===== src/rtl/fft_reorder_if.sv =====
// Sample stream bundle between the last R2SDF butterfly stage and the reorder block.
// Ports: start_ip/ip_re/ip_im carry the bit-reversed input stream;
//        op_re/op_im/valid_op/start_op carry the natural-order output stream.
interface fft_reorder_if #(
  parameter int W = 32
);
  logic                start_ip;
  logic signed [W-1:0] ip_re;
  logic signed [W-1:0] ip_im;
  logic signed [W-1:0] op_re;
  logic signed [W-1:0] op_im;
  logic                valid_op;
  logic                start_op;

  // master: the side producing the butterfly stream and consuming the reordered stream
  modport master (
    output start_ip, ip_re, ip_im,
    input  op_re, op_im, valid_op, start_op
  );

  // slave: the reorder block itself
  modport slave (
    input  start_ip, ip_re, ip_im,
    output op_re, op_im, valid_op, start_op
  );
endinterface


===== src/rtl/fft_reorder.sv =====
// Bit-reversed to natural order converter for a 2^N-point R2SDF FFT, using two
// ping-pong banks of 2^N complex words. Output index j of a frame whose start_ip
// was at t0 appears at t0+2^N+1+j; no backpressure (streaming, one sample/clk).
// Ports: clk, reset (async, active-high), io (fft_reorder_if.slave: input stream
// start_ip/ip_re/ip_im, registered output stream op_re/op_im/valid_op/start_op).
// Optional build macro FFT_REORDER_SCALE_EN: outputs are arithmetically shifted
// right by N (1/2^N normalization); latency is the same in both builds.
module fft_reorder #(
  parameter int N = 3,
  parameter int W = 32
) (
  input  logic          clk,
  input  logic          reset,
  fft_reorder_if.slave  io
);

  localparam int DEPTH = 1 << N;
  localparam logic [N-1:0] LAST = N'(DEPTH - 1);

  typedef enum logic {IDLE, READ} state_t;

  function automatic logic [N-1:0] bitrev(input logic [N-1:0] a);
    logic [N-1:0] r;
    for (int b = 0; b < N; b++) r[b] = a[N-1-b];
    return r;
  endfunction

  // Bank storage: deliberately not reset.
  logic signed [W-1:0] mem_re [0:1][0:DEPTH-1];
  logic signed [W-1:0] mem_im [0:1][0:DEPTH-1];

  // ---------------- write side ----------------
  logic         wr_act;
  logic [N-1:0] wr_cnt;
  logic         wr_bank;
  logic         wr_en;
  logic [N-1:0] wr_addr;
  logic         wr_done;

  // start_ip always wins: it restarts the current bank at address 0, which
  // also discards a partially written frame.
  always_comb begin
    wr_en   = 1'b0;
    wr_addr = '0;
    wr_done = 1'b0;
    if (io.start_ip) begin
      wr_en   = 1'b1;
      wr_addr = '0;
    end else if (wr_act) begin
      wr_en   = 1'b1;
      wr_addr = wr_cnt;
      wr_done = (wr_cnt == LAST);
    end
  end

  always_ff @(posedge clk or posedge reset) begin
    if (reset) begin
      wr_act  <= 1'b0;
      wr_cnt  <= '0;
      wr_bank <= 1'b0;
    end else if (io.start_ip) begin
      wr_act <= 1'b1;
      wr_cnt <= N'(1);
    end else if (wr_act) begin
      if (wr_done) begin
        wr_act  <= 1'b0;
        wr_cnt  <= '0;
        wr_bank <= ~wr_bank;
      end else begin
        wr_cnt <= wr_cnt + N'(1);
      end
    end
  end

  always_ff @(posedge clk) begin
    if (wr_en) begin
      mem_re[wr_bank][wr_addr] <= io.ip_re;
      mem_im[wr_bank][wr_addr] <= io.ip_im;
    end
  end

  // ---------------- read side ----------------
  state_t       state_q, state_d;
  logic [N-1:0] rd_idx_q, rd_idx_d;
  logic         rd_bank_q, rd_bank_d;
  logic [1:0]   full_q, full_d;
  logic         rd_en;
  logic         rd_first;
  logic         rd_release;
  logic [N-1:0] rd_idx_cur;
  logic         other_bank;

  assign other_bank = ~rd_bank_q;

  // IDLE fetches index 0 in the same cycle it sees a full bank, so the first
  // output lands one cycle after the bank fills. Banks fill and drain in the
  // same 0,1,0,1 order, so rd_bank_q always names the next bank to drain.
  always_comb begin
    state_d    = state_q;
    rd_idx_d   = rd_idx_q;
    rd_bank_d  = rd_bank_q;
    rd_en      = 1'b0;
    rd_first   = 1'b0;
    rd_release = 1'b0;
    rd_idx_cur = '0;
    unique case (state_q)
      IDLE: begin
        if (full_q[rd_bank_q]) begin
          rd_en    = 1'b1;
          rd_first = 1'b1;
          state_d  = READ;
          rd_idx_d = N'(1);
        end
      end
      READ: begin
        rd_en      = 1'b1;
        rd_idx_cur = rd_idx_q;
        rd_first   = (rd_idx_q == '0);
        if (rd_idx_q == LAST) begin
          rd_release = 1'b1;
          rd_bank_d  = other_bank;
          rd_idx_d   = '0;
          state_d    = full_q[other_bank] ? READ : IDLE;
        end else begin
          rd_idx_d = rd_idx_q + N'(1);
        end
      end
      default: state_d = IDLE;
    endcase
  end

  // Release and fill of the two banks are independent and may coincide.
  always_comb begin
    full_d = full_q;
    if (rd_release) full_d[rd_bank_q] = 1'b0;
    if (wr_done)    full_d[wr_bank]   = 1'b1;
  end

  always_ff @(posedge clk or posedge reset) begin
    if (reset) begin
      state_q   <= IDLE;
      rd_idx_q  <= '0;
      rd_bank_q <= 1'b0;
      full_q    <= '0;
    end else begin
      state_q   <= state_d;
      rd_idx_q  <= rd_idx_d;
      rd_bank_q <= rd_bank_d;
      full_q    <= full_d;
    end
  end

  // ---------------- output register ----------------
  logic [N-1:0]        rd_addr;
  logic signed [W-1:0] rd_re, rd_im;
  logic signed [W-1:0] op_re_q, op_im_q;
  logic                valid_q, start_q;

  assign rd_addr = bitrev(rd_idx_cur);
  assign rd_re   = mem_re[rd_bank_q][rd_addr];
  assign rd_im   = mem_im[rd_bank_q][rd_addr];

  always_ff @(posedge clk or posedge reset) begin
    if (reset) begin
      op_re_q <= '0;
      op_im_q <= '0;
      valid_q <= 1'b0;
      start_q <= 1'b0;
    end else if (rd_en) begin
`ifdef FFT_REORDER_SCALE_EN
      op_re_q <= rd_re >>> N;
      op_im_q <= rd_im >>> N;
`else
      op_re_q <= rd_re;
      op_im_q <= rd_im;
`endif
      valid_q <= 1'b1;
      start_q <= rd_first;
    end else begin
      op_re_q <= '0;
      op_im_q <= '0;
      valid_q <= 1'b0;
      start_q <= 1'b0;
    end
  end

  assign io.op_re    = op_re_q;
  assign io.op_im    = op_im_q;
  assign io.valid_op = valid_q;
  assign io.start_op = start_q;

endmodule


===== src/flat_wrapper.sv =====
// flat-port wrapper written by rule: the top's interface ports become plain ports
module fft_reorder_flat 
#(
  parameter int N = 3,
  parameter int W = 32
)
  (clk, reset, io_start_ip, io_ip_re, io_ip_im, io_op_re, io_op_im, io_valid_op, io_start_op);
  fft_reorder_if #(.W(W)) io_i ();
  input  logic clk;
  input  logic reset;
  input wire logic [$bits(io_i.start_ip)-1:0] io_start_ip;
  input wire logic [$bits(io_i.ip_re)-1:0] io_ip_re;
  input wire logic [$bits(io_i.ip_im)-1:0] io_ip_im;
  output wire logic [$bits(io_i.op_re)-1:0] io_op_re;
  output wire logic [$bits(io_i.op_im)-1:0] io_op_im;
  output wire logic [$bits(io_i.valid_op)-1:0] io_valid_op;
  output wire logic [$bits(io_i.start_op)-1:0] io_start_op;
  assign io_i.start_ip = io_start_ip;
  assign io_i.ip_re = io_ip_re;
  assign io_i.ip_im = io_ip_im;
  assign io_op_re = io_i.op_re;
  assign io_op_im = io_i.op_im;
  assign io_valid_op = io_i.valid_op;
  assign io_start_op = io_i.start_op;
  fft_reorder #(.N(N), .W(W)) u_core (.clk(clk), .reset(reset), .io(io_i));
endmodule

===== config.mk =====
export PLATFORM = asap7
export DESIGN_NAME = fft_reorder_flat
export DESIGN_NICKNAME = d
export VERILOG_FILES = /design/src/rtl/fft_reorder_if.sv /design/src/rtl/fft_reorder.sv /design/src/flat_wrapper.sv
export SDC_FILE = /design/constraint.sdc
export NUM_CORES = 1
export LEC_CHECK = 0
export BUFFER_PORTS_ARGS = -buffer_cell BUFx2_ASAP7_75t_R
export CAP_MARGIN = 0
export CORE_MARGIN = 1
export CORE_UTILIZATION = 56
export CORNER = TC
export CTS_CLUSTER_DIAMETER = 5
export DETAILED_ROUTE_END_ITERATION = 10
export MAX_ROUTING_LAYER = M5
export PLACE_DENSITY = 0.82
export SLEW_MARGIN = 10
export SYNTH_ARGS = -nofsm -noshare
export SYNTH_HDL_FRONTEND = slang
export SYNTH_SLANG_ARGS = --single-unit

===== constraint.sdc =====
# times in ps, capacitances in fF
create_clock -name clk -period 269 [get_ports clk]
set_input_delay 40.35 -clock clk [delete_from_list [all_inputs] [get_ports clk]]
set_output_delay 40.35 -clock clk [all_outputs]
set_load 5 [all_outputs]

==> results of run 1 <==
## layer usage
metal | GRT usage | vias to the layer above | wire length (um)
M7 | - | - | 0
M4 | 0.03170 | 427 | 2413
M2 | 0.3149 | 27960 | 5810
M6 | - | 0 | 0
M3 | 0.2850 | 3708 | 8622
M1 | - | 19410 | -
M5 | 0.02546 | 0 | 495
## synth_stat cells, drive strengths merged, types with 3 or more instances
master | instances | area, um^2
AO21 | 1028 | 89.93
DFFHQN | 1024 | 298.6
NOR2 | 777 | 68.09
NAND2 | 707 | 61.85
BUF | 510 | 43.96
INV | 334 | 14.65
OA21 | 323 | 32.97
OA211 | 256 | 29.86
OR2 | 133 | 11.81
OAI21 | 130 | 15.16
DFFASRHQN | 78 | 29.57
OR3 | 69 | 6.036
AND2 | 68 | 5.949
AND4 | 66 | 6.736
AO32 | 64 | 7.465
AND3 | 10 | 0.8748
AOI21 | 4 | 0.4666
OR4 | 4 | 0.4082
XNOR2 | 3 | 0.4811
## registers in the layout, summed over array words and instances, names as in the netlist
register / count
u_core.mem_im: 512
u_core.mem_re: 512
u_core.io.op_im: 32
u_core.io.op_re: 32
u_core.rd_idx_q: 3
u_core.wr_cnt: 3
u_core.full_q: 2
u_core.io.start_op: 1
u_core.io.valid_op: 1
u_core.rd_bank_q: 1
u_core.state_q: 1
u_core.wr_act: 1
u_core.wr_bank: 1
## metrics by stage
step,std cells,area [um^2],util,setup TNS [ps]
2_1_floorplan,5669,729.0,-,-31.93
3_3_place_gp,5998,752.4,0.5879,-5356
3_5_place_dp,5998,752.4,0.5879,-6558
4_1_cts,6476,843.4,0.6590,-10186
5_1_grt,6546,864.2,0.6752,-30327
6_report,6546,864.2,0.6752,-26673
## area by class of cell
| cell class | count | area share |
|---|---|---|
| inverters | 334 | 0.01753 |
| clock buffers | 205 | 0.06651 |
| repair buffers | 811 | 0.1127 |
| flip-flops and latches | 1102 | 0.3798 |
| tie cells | 78 | 0.003948 |
| multi-input cells | 3647 | 0.4003 |
| clock inverters | 38 | 0.008115 |
| well taps | 331 | 0.01117 |
## timing repair
item | in CTS | in global routing
setup buffers | 15 | 31
pin swaps | 19 | 54
hold endpoints to repair | 1106 | 0
gates cloned | 21 | 40
resized for setup | 130 | 232
hold buffers | 200 | 0
setup endpoints to repair | 1068 | 1131
## power by group
group / switching (mW) / internal (mW)
logic: 5.84 / 7.22
clock network: 2.38 / 4.59
registers: 1.97 / 9.33
## critical path, stage by stage, from the launching register on
cell and delay [ps]:
DFFASRHQNx1 67, BUFx4f 35, BUFx12f 27, AND2x4 44, AO21x1 24, NAND2x1 11
AND4x1 37, OA21x2 25
## cell families (layout without fill, tap and decap cells)
kind of cell	count (synthesis)	in the layout	share of synthesized area
XOR/XNOR	3	3	0.0006634
AND/OR/NAND/NOR	1836	1838	0.2233
buffers and inverters	844	1388	0.08081
AO/OA/AOI/OAI	1806	1806	0.2427
other	1	78	0.00006031
flip-flops	1102	1102	0.4525
## worst max-delay path by stage
stage	cells after the start	startpoint	slack [ps]	to
after global placement	7	u_core.rd_bank_q$_DFFE_PP0P_	-31	u_core.io.op_im[12]$_DFF_PP0_
after floorplan	8	u_core.state_q$_DFF_PP0_	-0.6	u_core.io.op_im[31]$_DFF_PP0_
after CTS	8	u_core.rd_bank_q$_DFFE_PP0P_	-34	u_core.io.op_im[5]$_DFF_PP0_
final	7	u_core.rd_bank_q$_DFFE_PP0P_	-63	u_core.io.op_im[5]$_DFF_PP0_
after global routing	7	u_core.rd_bank_q$_DFFE_PP0P_	-59	u_core.io.op_im[23]$_DFF_PP0_
after detailed placement	7	u_core.rd_bank_q$_DFFE_PP0P_	-33	u_core.io.op_im[12]$_DFF_PP0_
==> flow_summary.yaml, run 1 <==
cells_and_area:
  mostFrequentLayoutCell: "AO21x1"
  layout_common_cells: "1027 x AO21x1, 1024 x DFFHQNx1, 722 x NOR2x1"
  drive_gt1_frac: 0.3120
  seq_area_um2: 328.2
  area_growth_pct: 19.15
  finalNetCount: 6173
  antenna_cells: 0
  multi_input_area_um2: 345.9
  nFillCells: 5372
floorplanning:
  io_pins: 133
  start_util: 0.5667
  die_area_um2: 1443
  die_w_um: 37.99
  core_um2: 1280
  row_count: 132
  die_h_um: 37.99
synthesis:
  ys_types: 29
  avgSynthCellArea_um2: 0.1297
  async_reset_ff_frac: 0.07078
  syn_inst: 5592
  ys_ff_latch: 1102
  synth_flop_cell: "DFFHQNx1"
  yosys_warnings: 1
  seq_area_frac_synth: 0.4525
  synth_area_um2: 725.3
drt:
  routed_via_density: 7.867
  totalWireLength_mm: 17.34
  first_iter_violations: 1084
  vias: 51500
  drc: 0
  ant_nets: 0
  avgRoutedWirePerCell_um: 2.649
  drt-pass1-iter-count: 4
cts:
  clk_latency_ps: 127
  htree_levels: 4
  numCtsBuffers: 132
  root_buffer: "BUFx8"
  clk_pin_slew_worst_paths_ps: 11
  clockBufferDepth: 3
  cts.sinks: 1102
  cts_tree: "done"
global_routing:
  grt_usage: 0.1760
  overflow: 0
  grt_pass1_vias: 46810
  grt_pass1_wl_mm: 25.16
  grt_max_degree: 56
setup_path:
  r2r-end: "u_core.io.op_im[5]$_DFF_PP0_"
  r2r_cells: 7
  critPathLaunchType: "register"
  r2r_slack_ps: -63
  cp.required_ps: 363
  crit_path_end_kind: "register"
  crit_type: "register to register"
  path_max_fanout: 55
  critPathArrivalTime_ps: 426
  r2r-start: "u_core.rd_bank_q$_DFFE_PP0P_"
min_path:
  hold_path.class: "primary input to register"
  min_from: "io_ip_re[26]"
  min_to: "u_core.mem_re[0][250]$_DFFE_PP_"
  hold_depth: 4
timing:
  fin_crit_sh: 1.233
  slew_viol_final: 0
  hold_violations: 0
  setup_viol: 1091
  relSlewSlack: 0.5310
  rsz0062_at_grt: "true"
  worstMarginPinSlew_ps: 150.1
  hold_slack_ps: 11.15
  fin_crit_ps: 331.6
  timing.fmax_ghz: 3.016
  fin_worst_skew_ps: 17.20
  fin_ws_ps: -62.56
placed_design:
  portBuffers: 132
  gp_congestion: 0.6221
  pre_cts_slack_ps: -33.22
  dp_hpwl_mm: 10.04
power_and_ir_drop:
  total_power_mw: 31.33
  ir_drop_uv: 14890
  p_leak_nw: 793.0
  powerDensity_nw_per_um2: 36260
flow_run:
  max_cap_violations: 0
outcome:
  violations: "negative setup slack"
  status: "complete, but fails checks"
Note: power is estimated with default switching activity, not from simulation.
==> run 2, diff against run 1 <==
--- a/config.mk
+++ b/config.mk
@@ -8,12 +8,13 @@
 export BUFFER_PORTS_ARGS = -buffer_cell BUFx2_ASAP7_75t_R
 export CAP_MARGIN = 0
 export CORE_MARGIN = 1
-export CORE_UTILIZATION = 56
+export CORE_UTILIZATION = 58
 export CORNER = TC
+export CTS_BUF_LIST = BUFx8_ASAP7_75t_R
 export CTS_CLUSTER_DIAMETER = 5
 export DETAILED_ROUTE_END_ITERATION = 10
 export MAX_ROUTING_LAYER = M5
-export PLACE_DENSITY = 0.82
+export PLACE_DENSITY = 0.84
 export SLEW_MARGIN = 10
 export SYNTH_ARGS = -nofsm -noshare
 export SYNTH_HDL_FRONTEND = slang
==> run 2 against run 1 <==
  * Global-route usage fell by 0.45 points
  * Core utilization fell by 1.1 points
  * Non-clock buffer count fell by 68
  * Sequential share of layout area rose by 1.9 points
  * Critical endpoint is now u_core.mem_im[0][6]$_DFFE_PP_
  * Flip-flop and latch count did not move
  * Critical path depth did not move
  * The run still ends with negative setup slack unresolved
  * Count of clock-buffer cells in the layout fell by 40
==> flow_summary.yaml, run 2 (synthesized netlist as in run 1, its figures left out) <==
drt:
  first_iter_violations: 1303
  ant_nets: 0
  routed_via_density: 7.908
  avgRoutedWirePerCell_um: 2.578
  drc: 0
  totalWireLength_mm: 16.71
  vias: 51260
  drt-pass1-iter-count: 5
timing:
  rsz0062_at_grt: "true"
  fin_crit_sh: 1.287
  fin_crit_ps: 346.1
  tns_ps: -32237
  timing.fmax_ghz: 2.889
  setup_viol: 1081
  fin_ws_ps: -77.14
  fin_worst_skew_ps: 8.949
  hold_violations: 0
  worstMarginPinSlew_ps: 170.4
  relSlewSlack: 0.4676
  slew_viol_final: 0
power_and_ir_drop:
  powerDensity_nw_per_um2: 34400
  p_sw_mw: 9.550
  clockPowerShare: 0.141
  p_leak_nw: 721.7
  ir_drop_uv: 13030
  p_int_mw: 18.77
  swShare: 0.3373
  p_comb_frac: 0.464
  p_seq_frac: 0.395
floorplanning:
  die_w_um: 37.36
  die_h_um: 37.36
  start_util: 0.5851
  die_area_um2: 1396
  core_um2: 1240
  row_count: 130
  io_pins: 133
setup_path:
  critPathArrivalTime_ps: 443
  crit_type: "register to register"
  critPathLaunchType: "register"
  crit_path_end_kind: "register"
  r2r_cells: 7
  path_max_fanout: 40
  cp.required_ps: 365
global_routing:
  grt_pass1_wl_mm: 23.93
  grt_usage: 0.1715
  overflow: 0
  grt_max_degree: 54
  grt_pass1_vias: 45320
cts:
  root_buffer: "BUFx8"
  cts_tree: "done"
  clk_pin_slew_worst_paths_ps: 16
  clk_latency_ps: 108
  htree_levels: 4
  clockBufferDepth: 3
  cts.sinks: 1102
  numCtsBuffers: 140
cells_and_area:
  mostFrequentLayoutCell: "AO21x1"
  instances_no_fill: 6482
  antenna_cells: 0
  layout_common_cells: "1027 x AO21x1, 1024 x DFFHQNx1, 762 x NOR2x1"
  reg.largest.list: "u_core.mem_im x512, u_core.mem_re x512"
  drive_gt1_frac: 0.2893
  finalNetCount: 6114
  area_growth_pct: 13.50
min_path:
  hold_depth: 4
  hold_path.class: "primary input to register"
outcome:
  violations: "negative setup slack"
  status: "complete, but fails checks"
flow_run:
  max_cap_violations: 0
placed_design:
  dp_cells: 6004
  portBuffers: 132
  gp_congestion: 0.6338
  dp_hpwl_mm: 9.947
[run 2: cell count changes in the layout (fill, tap and decap cells not counted), moves of 40 or more]
cell | before | now
BUFx8 | 6 | 165
BUFx16f | 144 | 5
BUFx2 | 349 | 269
INVx1 | 328 | 369
NOR2x1 | 722 | 762
NOR2x2 | 55 | 15
[run 2: repair_timing]
| item | CTS | global route |
|---|---|---|
| setup endpoints to repair | 1038 | 1089 |
| hold endpoints to repair | 1060 | 0 |
| setup buffers | 4 | 27 |
| resized for setup | 38 | 233 |
| hold buffers | 137 | 0 |
| gates cloned | 1 | 58 |
| pin swaps | 4 | 27 |
[run 2: power groups by stage]
| stage | registers (mW) | logic, mW | clock network (mW) |
|---|---|---|---|
| final | 11.2 | 13.1 | 3.99 |
| after global routing | 11.3 | 13.6 | 4.15 |
| after CTS | 11.2 | 12.2 | 3.97 |
| after detailed placement | 11.3 | 12.0 | 0 |
| after global placement | 11.3 | 11.9 | 0 |
| after floorplan | 11.1 | 10.4 | 0 |
[run 2: per-layer routing]
layer	global-route usage	vias to the layer above	wire, um
M3	0.2736	3806	8366
M7	-	-	0
M2	0.3181	27800	5651
M4	0.02510	366	2358
M5	0.02351	0	334
M6	-	0	0
M1	-	19290	-
[run 2: final timing paths]
check                           slack [ps]                           start                               to
worst max-delay path                   -77    u_core.wr_cnt[0]$_DFFE_PP0P_    u_core.mem_im[0][6]$_DFFE_PP_
worst min-delay path                    10                    io_ip_re[10]  u_core.mem_re[1][202]$_DFFE_PP_
worst max register to register         -77    u_core.wr_cnt[0]$_DFFE_PP0P_    u_core.mem_im[0][6]$_DFFE_PP_
worst min register to register          65  u_core.mem_re[1][40]$_DFFE_PP_   u_core.mem_re[1][40]$_DFFE_PP_
max in group asynchronous              167                           reset    u_core.io.op_re[20]$_DFF_PP0_
min in group asynchronous               17                           reset    u_core.io.op_im[23]$_DFF_PP0_
[run 2: stage by stage]
stage	hold WS, ps	area, um^2	utilization	setup WS (ps)	power [mW]
finish	10.11	823.2	0.6641	-77.14	28.32
global route	3.669	823.2	0.6641	-71.35	29.08
global placement	63.94	753.6	0.6080	-27.38	23.15
floorplan	48.55	729.0	-	-0.5815	21.45
detailed placement	63.92	753.6	0.6080	-28.81	23.33
CTS	2.171	800.4	0.6457	-31.93	27.34
[run 2: layout make-up]
cell class              instances  area (um^2)
fillers                      5614        416.4
flip-flops and latches       1102        328.2
clock inverters                86        5.103
clock buffers                 165        28.87
well taps                     326        9.506
tie cells                      78        3.412
repair buffers                743        91.80
inverters                     334        15.02
multi-input cells            3648        341.3
[run 2: critical path, cell delays in order (launching register included)]
cell and delay, ps:
DFFASRHQNx1 66, BUFx3 30, OR4x1 45, OR2x6 33
NOR2x2 28, BUFx24 38, NOR2x1 27, AO21x1 26
